$ cat config.mk
export PLATFORM = ihp-sg13g2
export DESIGN_NAME = logic_unit_arbiter
export DESIGN_NICKNAME = d
export VERILOG_FILES = /design/src/rtl/logic_unit_arbiter_pkg.sv /design/src/rtl/logic_unit_arbiter_logic_unit.sv /design/src/rtl/logic_unit_arbiter.sv
export SDC_FILE = /design/constraint.sdc
export NUM_CORES = 1
export LEC_CHECK = 0
export BUFFER_PORTS_ARGS = -buffer_cell sg13g2_buf_2
export CAP_MARGIN = 0
export CORE_UTILIZATION = 40
export DETAILED_ROUTE_END_ITERATION = 6
export GPL_ROUTABILITY_DRIVEN = 1
export PLACE_DENSITY = 0.67
export REMOVE_ABC_BUFFERS = 1
export SLEW_MARGIN = 20
export SYNTH_ARGS = -nofsm -noshare
export SYNTH_HDL_FRONTEND = slang
export SYNTH_SLANG_ARGS = --single-unit
$ cat constraint.sdc
create_clock -name clk -period 1.4 [get_ports clk]
set_clock_uncertainty 0.2 [all_clocks]
set_input_delay 0.07 -clock clk [delete_from_list [all_inputs] [get_ports clk]]
set_output_delay 0.07 -clock clk [all_outputs]
set_load 0.05 [all_outputs]
$ cat src/rtl/logic_unit_arbiter_pkg.sv
// Shared definitions for the logic-unit arbiter slice.
//   - Opcode constants for the bitwise logic unit.
//   - FSM state encoding (2-bit) for the arbiter sequencer.
package logic_unit_arbiter_pkg;

  localparam logic [1:0] OP_AND  = 2'b00;
  localparam logic [1:0] OP_OR   = 2'b01;
  localparam logic [1:0] OP_XOR  = 2'b10;
  localparam logic [1:0] OP_NAND = 2'b11;

  typedef enum logic [1:0] {
    S_IDLE = 2'd0,
    S_LOAD = 2'd1,
    S_EXEC = 2'd2,
    S_DONE = 2'd3
  } state_e;

endpackage

$ cat src/rtl/logic_unit_arbiter_logic_unit.sv
// Combinational W-bit bitwise logic unit.
// Ports:
//   op  in  2  opcode (AND / OR / XOR / NAND)
//   a   in  W  operand A
//   b   in  W  operand B
//   y   out W  bitwise result
module logic_unit
  import logic_unit_arbiter_pkg::*;
#(
  parameter int W = 8
) (
  input  logic [1:0]   op,
  input  logic [W-1:0] a,
  input  logic [W-1:0] b,
  output logic [W-1:0] y
);

  always_comb begin
    y = '0;
    case (op)
      OP_AND:  y = a & b;
      OP_OR:   y = a | b;
      OP_XOR:  y = a ^ b;
      OP_NAND: y = ~(a & b);
    endcase
  end

endmodule

$ cat src/rtl/logic_unit_arbiter.sv
// Round-robin arbiter/sequencer sharing one logic unit among N requesters.
// Each operation walks IDLE -> LOAD -> EXEC -> DONE -> IDLE.
// Ports:
//   clk, rst_n     clock, async active-low reset
//   req   [N]      request per requester
//   op    [2N]     opcode per requester, op[2i+1:2i]
//   a_bus [N*W]    operand A per requester, a_bus[W*i +: W]
//   b_bus [N*W]    operand B per requester
//   gnt   [N]      one-hot grant pulse (LOAD cycle)
//   busy           FSM not in IDLE
//   y     [W]      result, held until next DONE
//   y_valid        one-cycle pulse in DONE
//   y_id  [IDW]    requester that owns y
module logic_unit_arbiter
  import logic_unit_arbiter_pkg::*;
#(
  parameter  int N   = 4,
  parameter  int W   = 8,
  localparam int IDW = $clog2(N)
) (
  input  logic             clk,
  input  logic             rst_n,
  input  logic [N-1:0]     req,
  input  logic [2*N-1:0]   op,
  input  logic [N*W-1:0]   a_bus,
  input  logic [N*W-1:0]   b_bus,
  output logic [N-1:0]     gnt,
  output logic             busy,
  output logic [W-1:0]     y,
  output logic             y_valid,
  output logic [IDW-1:0]   y_id
);

  typedef struct packed {
    logic [1:0]   op;
    logic [W-1:0] a;
    logic [W-1:0] b;
  } lu_req_t;

  state_e         state_q, state_d;
  logic [IDW-1:0] ptr_q, ptr_d;
  logic [IDW-1:0] win_q, win_d;
  lu_req_t        cap_q, cap_d;
  logic [N-1:0]   gnt_q, gnt_d;
  logic           busy_q, busy_d;
  logic [W-1:0]   y_q, y_d;
  logic           y_valid_q, y_valid_d;
  logic [IDW-1:0] y_id_q, y_id_d;

  logic [W-1:0]   lu_y;

  // Round-robin scan: first requester at ptr+1, ptr+2, ... (mod N).
  logic           found;
  logic [IDW-1:0] pick;
  logic [IDW-1:0] cand;

  always_comb begin
    found = 1'b0;
    pick  = '0;
    cand  = '0;
    for (int k = 1; k <= N; k++) begin
      cand = IDW'((int'(ptr_q) + k) % N);
      if (!found && req[cand]) begin
        found = 1'b1;
        pick  = cand;
      end
    end
  end

  // Operand mux for the latched winner, used only when capturing in LOAD.
  lu_req_t win_req;

  always_comb begin
    win_req = '0;
    for (int i = 0; i < N; i++) begin
      if (win_q == IDW'(i)) begin
        win_req.op = op[2*i +: 2];
        win_req.a  = a_bus[W*i +: W];
        win_req.b  = b_bus[W*i +: W];
      end
    end
  end

  logic_unit #(.W(W)) u_lu (
    .op (cap_q.op),
    .a  (cap_q.a),
    .b  (cap_q.b),
    .y  (lu_y)
  );

  always_comb begin
    state_d   = state_q;
    ptr_d     = ptr_q;
    win_d     = win_q;
    cap_d     = cap_q;
    gnt_d     = '0;
    busy_d    = busy_q;
    y_d       = y_q;
    y_valid_d = 1'b0;
    y_id_d    = y_id_q;
    case (state_q)
      S_IDLE: begin
        if (found) begin
          state_d = S_LOAD;
          win_d   = pick;
          gnt_d   = {{(N-1){1'b0}}, 1'b1} << pick;
          busy_d  = 1'b1;
        end
      end
      S_LOAD: begin
        // Requester holds operands while gnt is visible, so capture here.
        cap_d   = win_req;
        state_d = S_EXEC;
      end
      S_EXEC: begin
        // Result is registered on the way into DONE so it is visible
        // together with the y_valid pulse.
        y_d       = lu_y;
        y_id_d    = win_q;
        y_valid_d = 1'b1;
        ptr_d     = win_q;
        state_d   = S_DONE;
      end
      S_DONE: begin
        state_d = S_IDLE;
        busy_d  = 1'b0;
      end
      default: begin
        state_d = S_IDLE;
        busy_d  = 1'b0;
      end
    endcase
  end

  always_ff @(posedge clk or negedge rst_n) begin
    if (!rst_n) begin
      state_q   <= S_IDLE;
      ptr_q     <= IDW'(N-1);
      win_q     <= '0;
      cap_q     <= '0;
      gnt_q     <= '0;
      busy_q    <= 1'b0;
      y_q       <= '0;
      y_valid_q <= 1'b0;
      y_id_q    <= '0;
    end else begin
      state_q   <= state_d;
      ptr_q     <= ptr_d;
      win_q     <= win_d;
      cap_q     <= cap_d;
      gnt_q     <= gnt_d;
      busy_q    <= busy_d;
      y_q       <= y_d;
      y_valid_q <= y_valid_d;
      y_id_q    <= y_id_d;
    end
  end

  assign gnt     = gnt_q;
  assign busy    = busy_q;
  assign y       = y_q;
  assign y_valid = y_valid_q;
  assign y_id    = y_id_q;

endmodule

-- After elaboration in Yosys (flattened, before gate mapping)
Index checks and enable logic that the tools add are counted.
W data, S select, Z words.
- input bits: 78
- output and inout bits: 16
- register bits after elaboration: 40
- word-level logic and storage cells: 74
- order comparisons: 4
- $add $sub $neg: 4
- equal/unequal tests: 10
- reduce and logical (&&, ||, !) cells: 12
- shift-type cells: 1
- bitwise operators: 4
- muxes and demuxes: 28
- operators with widths (operator ; count):
    $mux W18 ; 4
    $pmux W8 S4 ; 1
    $eq A2 B2 Y1 const B ; 6
    $lt A2 B3 Y1 const B ; 4
    $mux W1 ; 10
    $mux W2 ; 5
    $and A8 B8 Y8 ; 1
    $bmux W1 S2 ; 4
    $mux W4 ; 2
    $not A8 Y8 ; 1
    $or A8 B8 Y8 ; 1
    $pmux W2 S4 ; 1
    $xor A8 B8 Y8 ; 1
    $eq A2 B1 Y1 const B ; 3
    $logic_not A2 Y1 ; 3
    $add A2 B1 Y2 const B ; 2
    $add A2 B2 Y2 const B ; 2
    $reduce_and A2 Y1 ; 2
    $shl A1 B2 Y4 const A ; 1
    $logic_and A1 B1 Y1 ; 3
    $logic_not A1 Y1 ; 3
    $ne A2 B2 Y1 const B ; 1
    $pmux W1 S2 ; 1
    $reduce_bool A2 Y1 ; 1

-- Logic depth before layout (Yosys ltp)
Gate-level depths: netlist of the first run.
- depth after elaboration: 16
- depth in mapped cells: 6
- depth with buffers taken out: 4

-- Hierarchy
From an unflattened synthesis of the first run, not the netlist that was laid out.
- cell total of the unflattened synthesis: 179
- area total of the unflattened synthesis: 4176.7 µm²
- modules (own cells, without submodules) (module ; sequential area each (µm²) ; times used ; cells an instance ; area an instance (µm²)):
    logic_unit_arbiter ; 1959.6 ; 1 ; 136 ; 3754.0
    logic_unit ; 0.0 ; 1 ; 43 ; 422.8

-- Worst setup path after synthesis of the first run
No wires, ideal clock.
- path kind: register -> register
- start: register win_q[1]
- end: register cap_q[10] in the netlist's numbering
- data arrival time: 0.698 ns
- period minus slack after synthesis: 1.020 ns
- slack: 0.380 ns
- library setup time: 0.122 ns
- cell stages (with the launch flop): 4
- data required time: 1.078 ns
- buffers on the path: 1
- path through: dfrbpq_1 -> buf_4 -> mux4_1 -> mux2_1
- cells in the longest elaborated chain, start to end: 5
- elaborated cells between the ends (all ways): 8
- classes of those cells: eq/ne: 3; mux: 4; reduce/logical: 1
- RTL lines (element ; RTL line ; source):
    start, declared ; logic_unit_arbiter.sv:42 ; logic [IDW-1:0] win_q, win_d;
    start signal, assigned ; logic_unit_arbiter.sv:149 ; win_q <= win_d;
    $logic_not A2 Y1 ; logic_unit_arbiter.sv:76 ; if (win_q == IDW'(i)) begin
    $mux W18 (3 in a row) ; logic_unit_arbiter.sv:76 ;
    $mux W18 (*) ; logic_unit_arbiter.sv:76 ;
    end signal, assigned ; logic_unit_arbiter.sv:150 ; cap_q <= cap_d;
    end, declared ; logic_unit_arbiter.sv:43 ; lu_req_t cap_q, cap_d;
Every way passes the cells marked *; elsewhere a longest branch is shown, timed or not.
A chain may end at the register's enable or synchronous reset.

-- Final worst setup path of the first run
- start: input port req[2]
- end: register busy_q, in the netlist busy
- cells in the longest elaborated chain, start to end: 14
- elaborated cells between the ends (all ways): 20
- classes of those cells: eq/ne: 1; mux: 12; reduce/logical: 7
- RTL lines (element ; RTL line ; source):
    start, declared ; logic_unit_arbiter.sv:23 ; input logic [N-1:0] req,
    $bmux W1 S2 ; logic_unit_arbiter.sv:63 ; if (!found && req[cand]) begin
    $mux W1 (not written as such) ; logic_unit_arbiter.sv:63 ;
    $mux W1 ; logic_unit_arbiter.sv:63 ;
    $logic_not A1 Y1 ; logic_unit_arbiter.sv:63 ;
    $logic_and A1 B1 Y1 ; logic_unit_arbiter.sv:63 ;
    $mux W1 ; logic_unit_arbiter.sv:63 ;
    $logic_not A1 Y1 ; logic_unit_arbiter.sv:63 ;
    $logic_and A1 B1 Y1 ; logic_unit_arbiter.sv:63 ;
    $mux W1 ; logic_unit_arbiter.sv:63 ;
    $logic_not A1 Y1 ; logic_unit_arbiter.sv:63 ;
    $logic_and A1 B1 Y1 ; logic_unit_arbiter.sv:63 ;
    $mux W1 (*) ; logic_unit_arbiter.sv:63 ;
    $ne A2 B2 Y1 (no source line) (*) ; - ;
    $reduce_and A2 Y1 (no source line) (*) ; - ;
    end signal, assigned ; logic_unit_arbiter.sv:152 ; busy_q <= busy_d;
    end, declared ; logic_unit_arbiter.sv:45 ; logic busy_q, busy_d;
Every way passes the cells marked *; elsewhere a longest branch is shown, timed or not. The select of a mux whose other input is x is not followed.

==> results.sh, run 1 <==
export IMPL_gp_congestion=0.544
export IMPL_worst_path_max_fanout=4
export IMPL_finalCritPeriodShare_pct=96.6
export IMPL_worst_pin_slew_ns=0.230
export IMPL_wirelength_mm=9.88
export IMPL_hpwl_mm=6.87
export IMPL_drt_pass1_iter_count=4
export IMPL_report_final_slew_viol_count=0
export IMPL_ys_warn_count=1
export IMPL_clock_sinks=40
export IMPL_cts_buffer_depth=2
export IMPL_fin_nets=431
export IMPL_drt_iter0_drc=104
export IMPL_cp_start_kind="input port"
export IMPL_place_inst=287
export IMPL_fp_dieArea_um2=18600
export IMPL_pre_cts_ws_ns=0.223
export IMPL_drive_gt1_share_pct=32.8
export IMPL_max_cap_viol_count=0
export IMPL_clk_pin_slew_worst_paths_ns=0.04
export IMPL_fin_crit_ns=1.35
export IMPL_antenna_cells=0
export IMPL_yosysTopAreaCellShare_pct=47.5
export IMPL_fill_cells=486
export IMPL_crit_arrival_ns=1.26
export IMPL_boundaryPins=94
export IMPL_grt_pass1_wl_mm=14.7
export IMPL_rsz0062_at_grt="no"
export IMPL_track_usage_pct=7.27
export IMPL_synth_seq_cells=40
export IMPL_grt_max_degree=9
export IMPL_htree_levels=3
export IMPL_cts_tree="done"
export IMPL_synth_top_area_cell="dfrbpq_1"
export IMPL_syn2layout_area_growth_pct=45.6
export IMPL_rows=26
export IMPL_avgRoutedWirePerCell_um=28.1
export IMPL_fp_dieH_um=137
export IMPL_slew_limit_headroom_pct=90.8
export IMPL_syn_area_um2=4120
export IMPL_drv_fanout=0
export IMPL_final_setup_worst_slack_ns=0.0469
export IMPL_cts_made_buffers=9
export IMPL_yosysMostFrequentCell="dfrbpq_1"
export IMPL_status="finished, final reports clean"
export IMPL_power_ir_vdd_worst_mv=4.13
export IMPL_crit_type="input port to register"
export IMPL_final_cells=351
export IMPL_grt_pass1_vias=2141
export IMPL_io_buffer_count=93
export IMPL_clk_latency_ns=0.22
export IMPL_grt_ovfl_total=0
export IMPL_leakage_nw=297
export IMPL_ff2ff_setup_slack_ns=0.21
export IMPL_root_buffer="buf_4"
export IMPL_vias_per_cell=5.96
export IMPL_drc_errors=0
export IMPL_synthTopCellsByCount="dfrbpq_1, a21oi_1, mux2_1"
export IMPL_nWellTaps=0
export IMPL_initial_core_util_pct=41.6
export IMPL_finalHoldViolations=0
export IMPL_grt_antenna_before_repair=0
export IMPL_yosys_most_used_dff="dfrbpq_1"
export IMPL_hold_path_class="input port to register"
export IMPL_die_x_um=137
export IMPL_dr_total_vias=2093
export IMPL_ant_nets=0
export IMPL_yosysSeqAreaShare_pct=47.5
export IMPL_setup_viol=0
export IMPL_netlist_top_cells_area="dfrbpq_1, mux4_1, mux2_1, a21oi_1, a21o_1"
export IMPL_netlist_cell_type_count=27
export IMPL_max_freq_mhz=739
export IMPL_core_area_um2=9910
export IMPL_critPathRequiredTime_ns=1.31
export IMPL_p_per_area_nw_per_um2=921
export IMPL_endpoint_kind="register"
export IMPL_syn_avg_cell_area_um2=22.4
export IMPL_post_cts_repair_setup_buffers=0
export IMPL_syn_inst=184
sequential cells by signal (all words and copies together) (netlist names):
name     cells
cap_q       18
state_q      2
gnt          4
y_valid      1
busy         1
y            8
win_q        2
y_id         2
ptr_q        2
power by group:
group	internal, mW	switching (mW)
clock network	0.235	0.236
registers	2.32	0.290
logic	1.35	1.09
repair_timing:
action,CTS,global route
hold endpoints to repair,21,0
resized for setup,0,0
hold buffers,55,0
per-layer routing:
metal | up-vias | routed length (µm) | GRT usage, % | share of wire [%]
Metal1 | 1080 | - | - | -
Metal2 | 955 | 5610 | 19.7 | 57
Metal4 | 0 | 368 | 0.355 | 3.7
Metal3 | 58 | 3890 | 10.2 | 39
Metal5 | - | 0 | 0 | 0
metrics by stage:
step	setup TNS (ns)	util, %	area (µm²)	total power, mW	hold slack (ns)
after floorplan	-0.393	-	3920	4.33	-0.0330
after global placement	0	50.2	4970	4.95	0.0738
after detailed placement	0	50.2	4970	4.98	0.0816
after CTS	0	60.6	6000	5.55	0.00137
after global routing	0	60.6	6000	5.82	0.0000799
final	0	60.6	6000	5.53	0.00330
logic make-up after synthesis:
group	after synthesis	share of synthesized area, %
buffers and inverters	16	5.41
muxes	37	25.0
and+or+nand+nor	53	12.5
DFF	40	47.5
AOI/OAI and AO/OA	38	9.51
cell type report:
| class | count | area (µm²) | share of cell area [%] |
|---|---|---|---|
| Sequential cell | 40 | 1960 | 32.7 |
| Timing Repair Buffer | 170 | 1950 | 32.4 |
| Clock buffer | 9 | 131 | 2.18 |
| Multi-Input combinational cell | 128 | 1940 | 32.3 |
| Inverter | 4 | 25.4 | 0.423 |
path summary, 6_finish.rpt:
kind	from	end	depth (start not counted)
hold / removal	b_bus[3]	cap_q[3]	3
hold reg to reg	y_id[0]	y_id[0]	2
max in group asynchronous	rst_n	gnt[0]	4
setup reg to reg	state_q[0]	y[2]	4
min in group asynchronous	rst_n	y[4]	2
setup / recovery	req[2]	busy	7
critical path, cell delays in order:
cell and delay, ns:
dlygate4sd3_1 0.36, buf_2 0.09, nor4_2 0.16, dlygate4sd3_1 0.43, nor2_1 0.04, nor2_1 0.06
o21ai_1 0.05
cell usage in the layout (no fill, tap or decap), drive strengths merged, types with 5 or more instances in the layout:
cell type and count:
buf 124, dlygate4sd3 55, dfrbpq 40, a21oi 20, mux2 19, mux4 18
or2 13, a21o 11, nor4 9, nor2 8, and3 7, o21ai 5
(Power assumes the default switching activity.)
==> run 2, diff against run 1 <==
Settings changed: HOLD_SLACK_MARGIN from default to 0.12.
==> results.sh, run 2 (same netlist as run 1, synthesis figures left out) <==
export IMPL_p_per_area_nw_per_um2=878
export IMPL_cts_buffer_depth=2
export IMPL_final_cell_mix="buf_2, dlygate4sd3_1, dfrbpq_1"
export IMPL_power_switching_mw=1.66
export IMPL_regMostFlops="cap_q"
export IMPL_htree_levels=3
export IMPL_dr_total_vias=2228
export IMPL_p_total_mw=5.77
export IMPL_grt_ovfl_total=0
export IMPL_fin_crit_ns=1.34
export IMPL_boundaryPins=94
export IMPL_p_clk_share_pct=8.1
export IMPL_report_final_slew_viol_count=0
export IMPL_rows=26
export IMPL_fill_cells=435
export IMPL_die_x_um=137
export IMPL_largest_register_ffs=18
export IMPL_endpoint_kind="register"
export IMPL_ant_nets=0
export IMPL_crit_slowest_cell="dlygate4sd3_1"
export IMPL_cts_made_buffers=9
export IMPL_io_buffer_count=93
export IMPL_finalHoldViolations=0
export IMPL_root_buffer="buf_4"
export IMPL_core_area_um2=9910
export IMPL_clk_pin_slew_worst_paths_ns=0.04
export IMPL_vias_per_cell=5.79
export IMPL_fin_nets=465
export IMPL_initial_core_util_pct=41.6
export IMPL_drive_gt1_share_pct=30.1
export IMPL_grt_max_degree=9
export IMPL_grt_antenna_before_repair=0
export IMPL_drc_errors=0
export IMPL_finalCritPeriodShare_pct=95.9
export IMPL_power_ir_vdd_worst_mv=9.29
export IMPL_cp_start_kind="input port"
export IMPL_drt_pass1_iter_count=4
export IMPL_p_int_mw=4.11
export IMPL_pwr_share_seq_pct=45.3
export IMPL_rsz0062_at_grt="yes"
export IMPL_status="finished, final reports clean"
export IMPL_nWellTaps=0
export IMPL_antenna_cells=0
export IMPL_final_common_cell="buf_2"
export IMPL_crit_arrival_ns=1.23
export IMPL_path_common_cell="dlygate4sd3_1"
export IMPL_crit_family="buffers and inverters"
export IMPL_drv_fanout=0
export IMPL_slew_limit_headroom_pct=90.6
export IMPL_max_freq_mhz=745
export IMPL_switching_share_pct=28.8
export IMPL_drt_iter0_drc=106
export IMPL_cts_tree="done"
export IMPL_fin_hold_ws_ns=0.118
export IMPL_setup_viol=0
export IMPL_wirelength_mm=10.8
export IMPL_fp_dieH_um=137
export IMPL_avgRoutedWirePerCell_um=28.0
export IMPL_worst_path_max_fanout=4
export IMPL_grt_pass1_vias=2326
export IMPL_place_inst=287
export IMPL_crit_buf_inv=3
export IMPL_hpwl_mm=6.87
export IMPL_critPathRequiredTime_ns=1.29
export IMPL_crit_type="input port to register"
export IMPL_grt_pass1_wl_mm=16.1
export IMPL_combPwrFrac_pct=46.6
export IMPL_syn2layout_area_growth_pct=59.3
export IMPL_max_cap_viol_count=0
export IMPL_worst_pin_slew_ns=0.236
export IMPL_track_usage_pct=7.96
export IMPL_final_cells=385
export IMPL_fp_dieArea_um2=18600
export IMPL_max_stage_delay_ns=0.39
export IMPL_hold_path_class="register to register"
export IMPL_clock_sinks=40
export IMPL_leakage_nw=277
export IMPL_clk_latency_ns=0.22
export IMPL_cp_cell_sequence="dlygate4sd3_1 -> buf_2 -> nand2b_1 -> a21oi_2 -> a21oi_1 -> dlygate4sd3_1 -> a22oi_1"
export IMPL_gp_congestion=0.544
## run 2: changes by cell type in the layout (fill, tap and decap cells not counted)
cell and delta:
buf_1 +1, a21oi_2 +1, buf_2 -1, buf_8 +1, dlygate4sd3_1 +33, a21oi_1 -1
## run 2: metal layers
metal	GRT usage [%]	wire [µm]	vias to the layer above	part of all wire (%)
Metal5	0	33	-	0.31
Metal4	0.507	456	3	4.2
Metal2	21.8	6230	1016	58
Metal3	10.9	4060	61	38
Metal1	-	-	1148	-
## run 2: what timing repair did
item                                    CTS  global route
endpoints found under the setup margin    0             2
setup buffers                             0             1
hold endpoints to repair                 42             0
hold buffers                             89             0
gates resized for setup                   0             2
## run 2: worst reg2reg max path, delay by kind of cell (launching register included)
| kind | cells | stage delay (ns) |
|---|---|---|
| AO/OA/AOI/OAI | 3 | 0.24 |
| buffers and inverters | 1 | 0.39 |
| AND/OR/NAND/NOR | 1 | 0.09 |
| flip-flops | 1 | 0.24 |
## run 2: layout make-up
class / count / area, µm² / area share, %
Timing Repair Buffer: 204 / 2510 / 38.2
Sequential cell: 40 / 1960 / 29.8
Inverter: 4 / 25.4 / 0.387
Multi-Input combinational cell: 128 / 1950 / 29.6
Clock buffer: 9 / 131 / 1.99
## run 2: through the flow
stage	setup slack (ns)	area [µm²]	utilization, %	setup TNS [ns]
6_report	0.0574	6570	66.3	0
5_1_grt	0.00980	6570	66.3	0
4_1_cts	0.0116	6560	66.2	0
3_5_place_dp	0.223	4970	50.2	0
3_3_place_gp	0.226	4970	50.2	0
2_1_floorplan	-0.0218	3920	-	-0.393
## run 2: power groups by stage
stage          Sequential (mW)  Clock, mW  Combinational, mW
4_1_cts                   2.60      0.480               2.68
6_report                  2.61      0.469               2.69
2_1_floorplan             3.00          0               1.34
3_3_place_gp              2.62          0               2.33
3_5_place_dp              2.63          0               2.35
5_1_grt                   2.67      0.517               2.88
## run 2: worst paths after layout
kind,from,to,slack (ns),cells after the start
hold / removal,y[2],y[2],0.12,1
min in group asynchronous,rst_n,y[4],0.24,2
hold reg to reg,y[2],y[2],0.12,1
setup reg to reg,ptr_q[0],win_q[0],0.13,5
max in group asynchronous,rst_n,gnt[0],0.42,4
setup / recovery,req[0],win_q[0],0.06,7
==> run 3, diff against run 2 <==
Settings changed: CTS_BUF_LIST from default to sg13g2_buf_8, SKIP_LAST_GASP from default to 1.
==> results.sh, run 3 (same netlist as run 1, synthesis figures left out) <==
export IMPL_ctsResizeCount=0
export IMPL_power_switching_mw=1.69
export IMPL_cts_buffer_depth=2
export IMPL_slew_limit_headroom_pct=90.9
export IMPL_crit_type="input port to register"
export IMPL_wl_metal2_mm=6.21
export IMPL_design_area_um2=6640
export IMPL_fp_dieArea_um2=18600
export IMPL_worst_path_max_fanout=5
export IMPL_clock_sinks=40
export IMPL_pwr_share_seq_pct=43.5
export IMPL_die_x_um=137
export IMPL_finalHoldViolations=0
export IMPL_drc_errors=0
export IMPL_rsz0062_at_grt="no"
export IMPL_boundaryPins=94
export IMPL_final_cell_mix="buf_2, dlygate4sd3_1, dfrbpq_1"
export IMPL_p_clk_share_pct=12.4
export IMPL_worst_pin_slew_ns=0.228
export IMPL_fp_dieH_um=137
export IMPL_fin_crit_ns=1.26
export IMPL_syn2layout_area_growth_pct=61.0
export IMPL_track_usage_pct=8.09
export IMPL_grt_max_degree=9
export IMPL_io_buffer_count=93
export IMPL_final_setup_worst_slack_ns=0.137
export IMPL_grt_pass1_vias=2312
export IMPL_dr_total_vias=2253
export IMPL_grt_ovfl_total=0
export IMPL_vias_per_cell=5.85
export IMPL_grt_antenna_before_repair=0
export IMPL_cp_start_kind="input port"
export IMPL_grt_pass1_wl_mm=16.3
export IMPL_initial_core_util_pct=41.6
export IMPL_finalCritPeriodShare_pct=90.2
export IMPL_regMostFlops="cap_q"
export IMPL_dpl_cell_area_um2=4970
export IMPL_power_ir_vdd_worst_mv=8.32
export IMPL_status="finished, final reports clean"
export IMPL_wl_metal3_mm=4.11
export IMPL_clk_pin_slew_worst_paths_ns=0.02
export IMPL_root_buffer="buf_8"
export IMPL_final_common_cell="buf_2"
export IMPL_nWellTaps=0
export IMPL_hpwl_mm=6.87
export IMPL_combPwrFrac_pct=44.1
export IMPL_max_cap_viol_count=0
export IMPL_fin_nets=465
export IMPL_critPathRequiredTime_ns=1.25
export IMPL_drt_iter0_drc=114
export IMPL_fin_hold_ws_ns=0.114
export IMPL_final_util_pct=67.0
export IMPL_drive_gt1_share_pct=29.9
export IMPL_avgRoutedWirePerCell_um=28.3
export IMPL_pre_cts_ws_ns=0.223
export IMPL_p_int_mw=4.32
export IMPL_core_area_um2=9910
export IMPL_cts_tree="done"
export IMPL_post_cts_repair_setup_buffers=0
export IMPL_endpoint_kind="register"
export IMPL_gp_congestion=0.544
export IMPL_leakage_nw=275
export IMPL_hold_path_class="register to register"
export IMPL_clk_latency_ns=0.17
export IMPL_metal4_length_um=574
export IMPL_switching_share_pct=28.1
export IMPL_p_per_area_nw_per_um2=905
export IMPL_setup_viol=0
export IMPL_max_freq_mhz=792
export IMPL_rows=26
export IMPL_drt_pass1_iter_count=4
export IMPL_largest_register_ffs=18
export IMPL_wirelength_mm=10.9
export IMPL_report_final_slew_viol_count=0
export IMPL_cts_made_buffers=9
export IMPL_ant_nets=0
export IMPL_antenna_cells=0
export IMPL_htree_levels=3
export IMPL_crit_arrival_ns=1.11
export IMPL_fin_tns_setup_ns=0
export IMPL_drv_fanout=0
run 3: power by group through the flow:
stage / clock network [mW] / registers (mW) / logic [mW]
after global routing: 0.795 / 2.68 / 2.84
after detailed placement: 0 / 2.63 / 2.35
after global placement: 0 / 2.62 / 2.33
after CTS: 0.754 / 2.61 / 2.64
final: 0.745 / 2.61 / 2.65
after floorplan: 0 / 3.00 / 1.34
run 3: final timing paths:
kind                           from   endpoint  slack, ns  depth (start not counted)
min                            y[2]       y[2]       0.11                          1
max                          req[3]     gnt[2]       0.14                          6
min in group asynchronous     rst_n       y[4]       0.29                          2
min reg2reg                    y[2]       y[2]       0.11                          1
max reg2reg                win_q[1]  cap_q[11]       0.22                          3
max in group asynchronous     rst_n     gnt[3]       0.38                          4
run 3: layout make-up:
cell class	count	area [µm²]
repair buffers	204	2500
multi-input cells	128	1940
fillers	433	3270
flip-flops and latches	40	1960
inverters	4	25.4
clock buffers	9	212
run 3: metal layers:
| layer | part of all wire, % | up-vias | global-route usage [%] |
|---|---|---|---|
| Metal1 | - | 1149 | - |
| Metal2 | 57 | 1033 | 22.5 |
| Metal3 | 38 | 71 | 11.1 |
| Metal4 | 5.3 | 0 | 0.177 |
| Metal5 | 0 | - | 0 |
run 3: metrics by stage:
stage	instances	power [mW]
after floorplan	172	4.33
after global placement	287	4.95
final	385	6.01
after global routing	385	6.31
after CTS	383	6.01
after detailed placement	287	4.98
run 3: repair_timing:
action,CTS,global route
setup endpoints to repair,0,2
endpoints found under the hold margin,42,4
hold buffers,87,3
run 3: critical path, stage by stage:
cell	delay (ns)
buf_2	0.06
dlygate4sd3_1	0.44
inv_2	0.04
o21ai_1	0.11
a221oi_1	0.25
and2_1	0.13
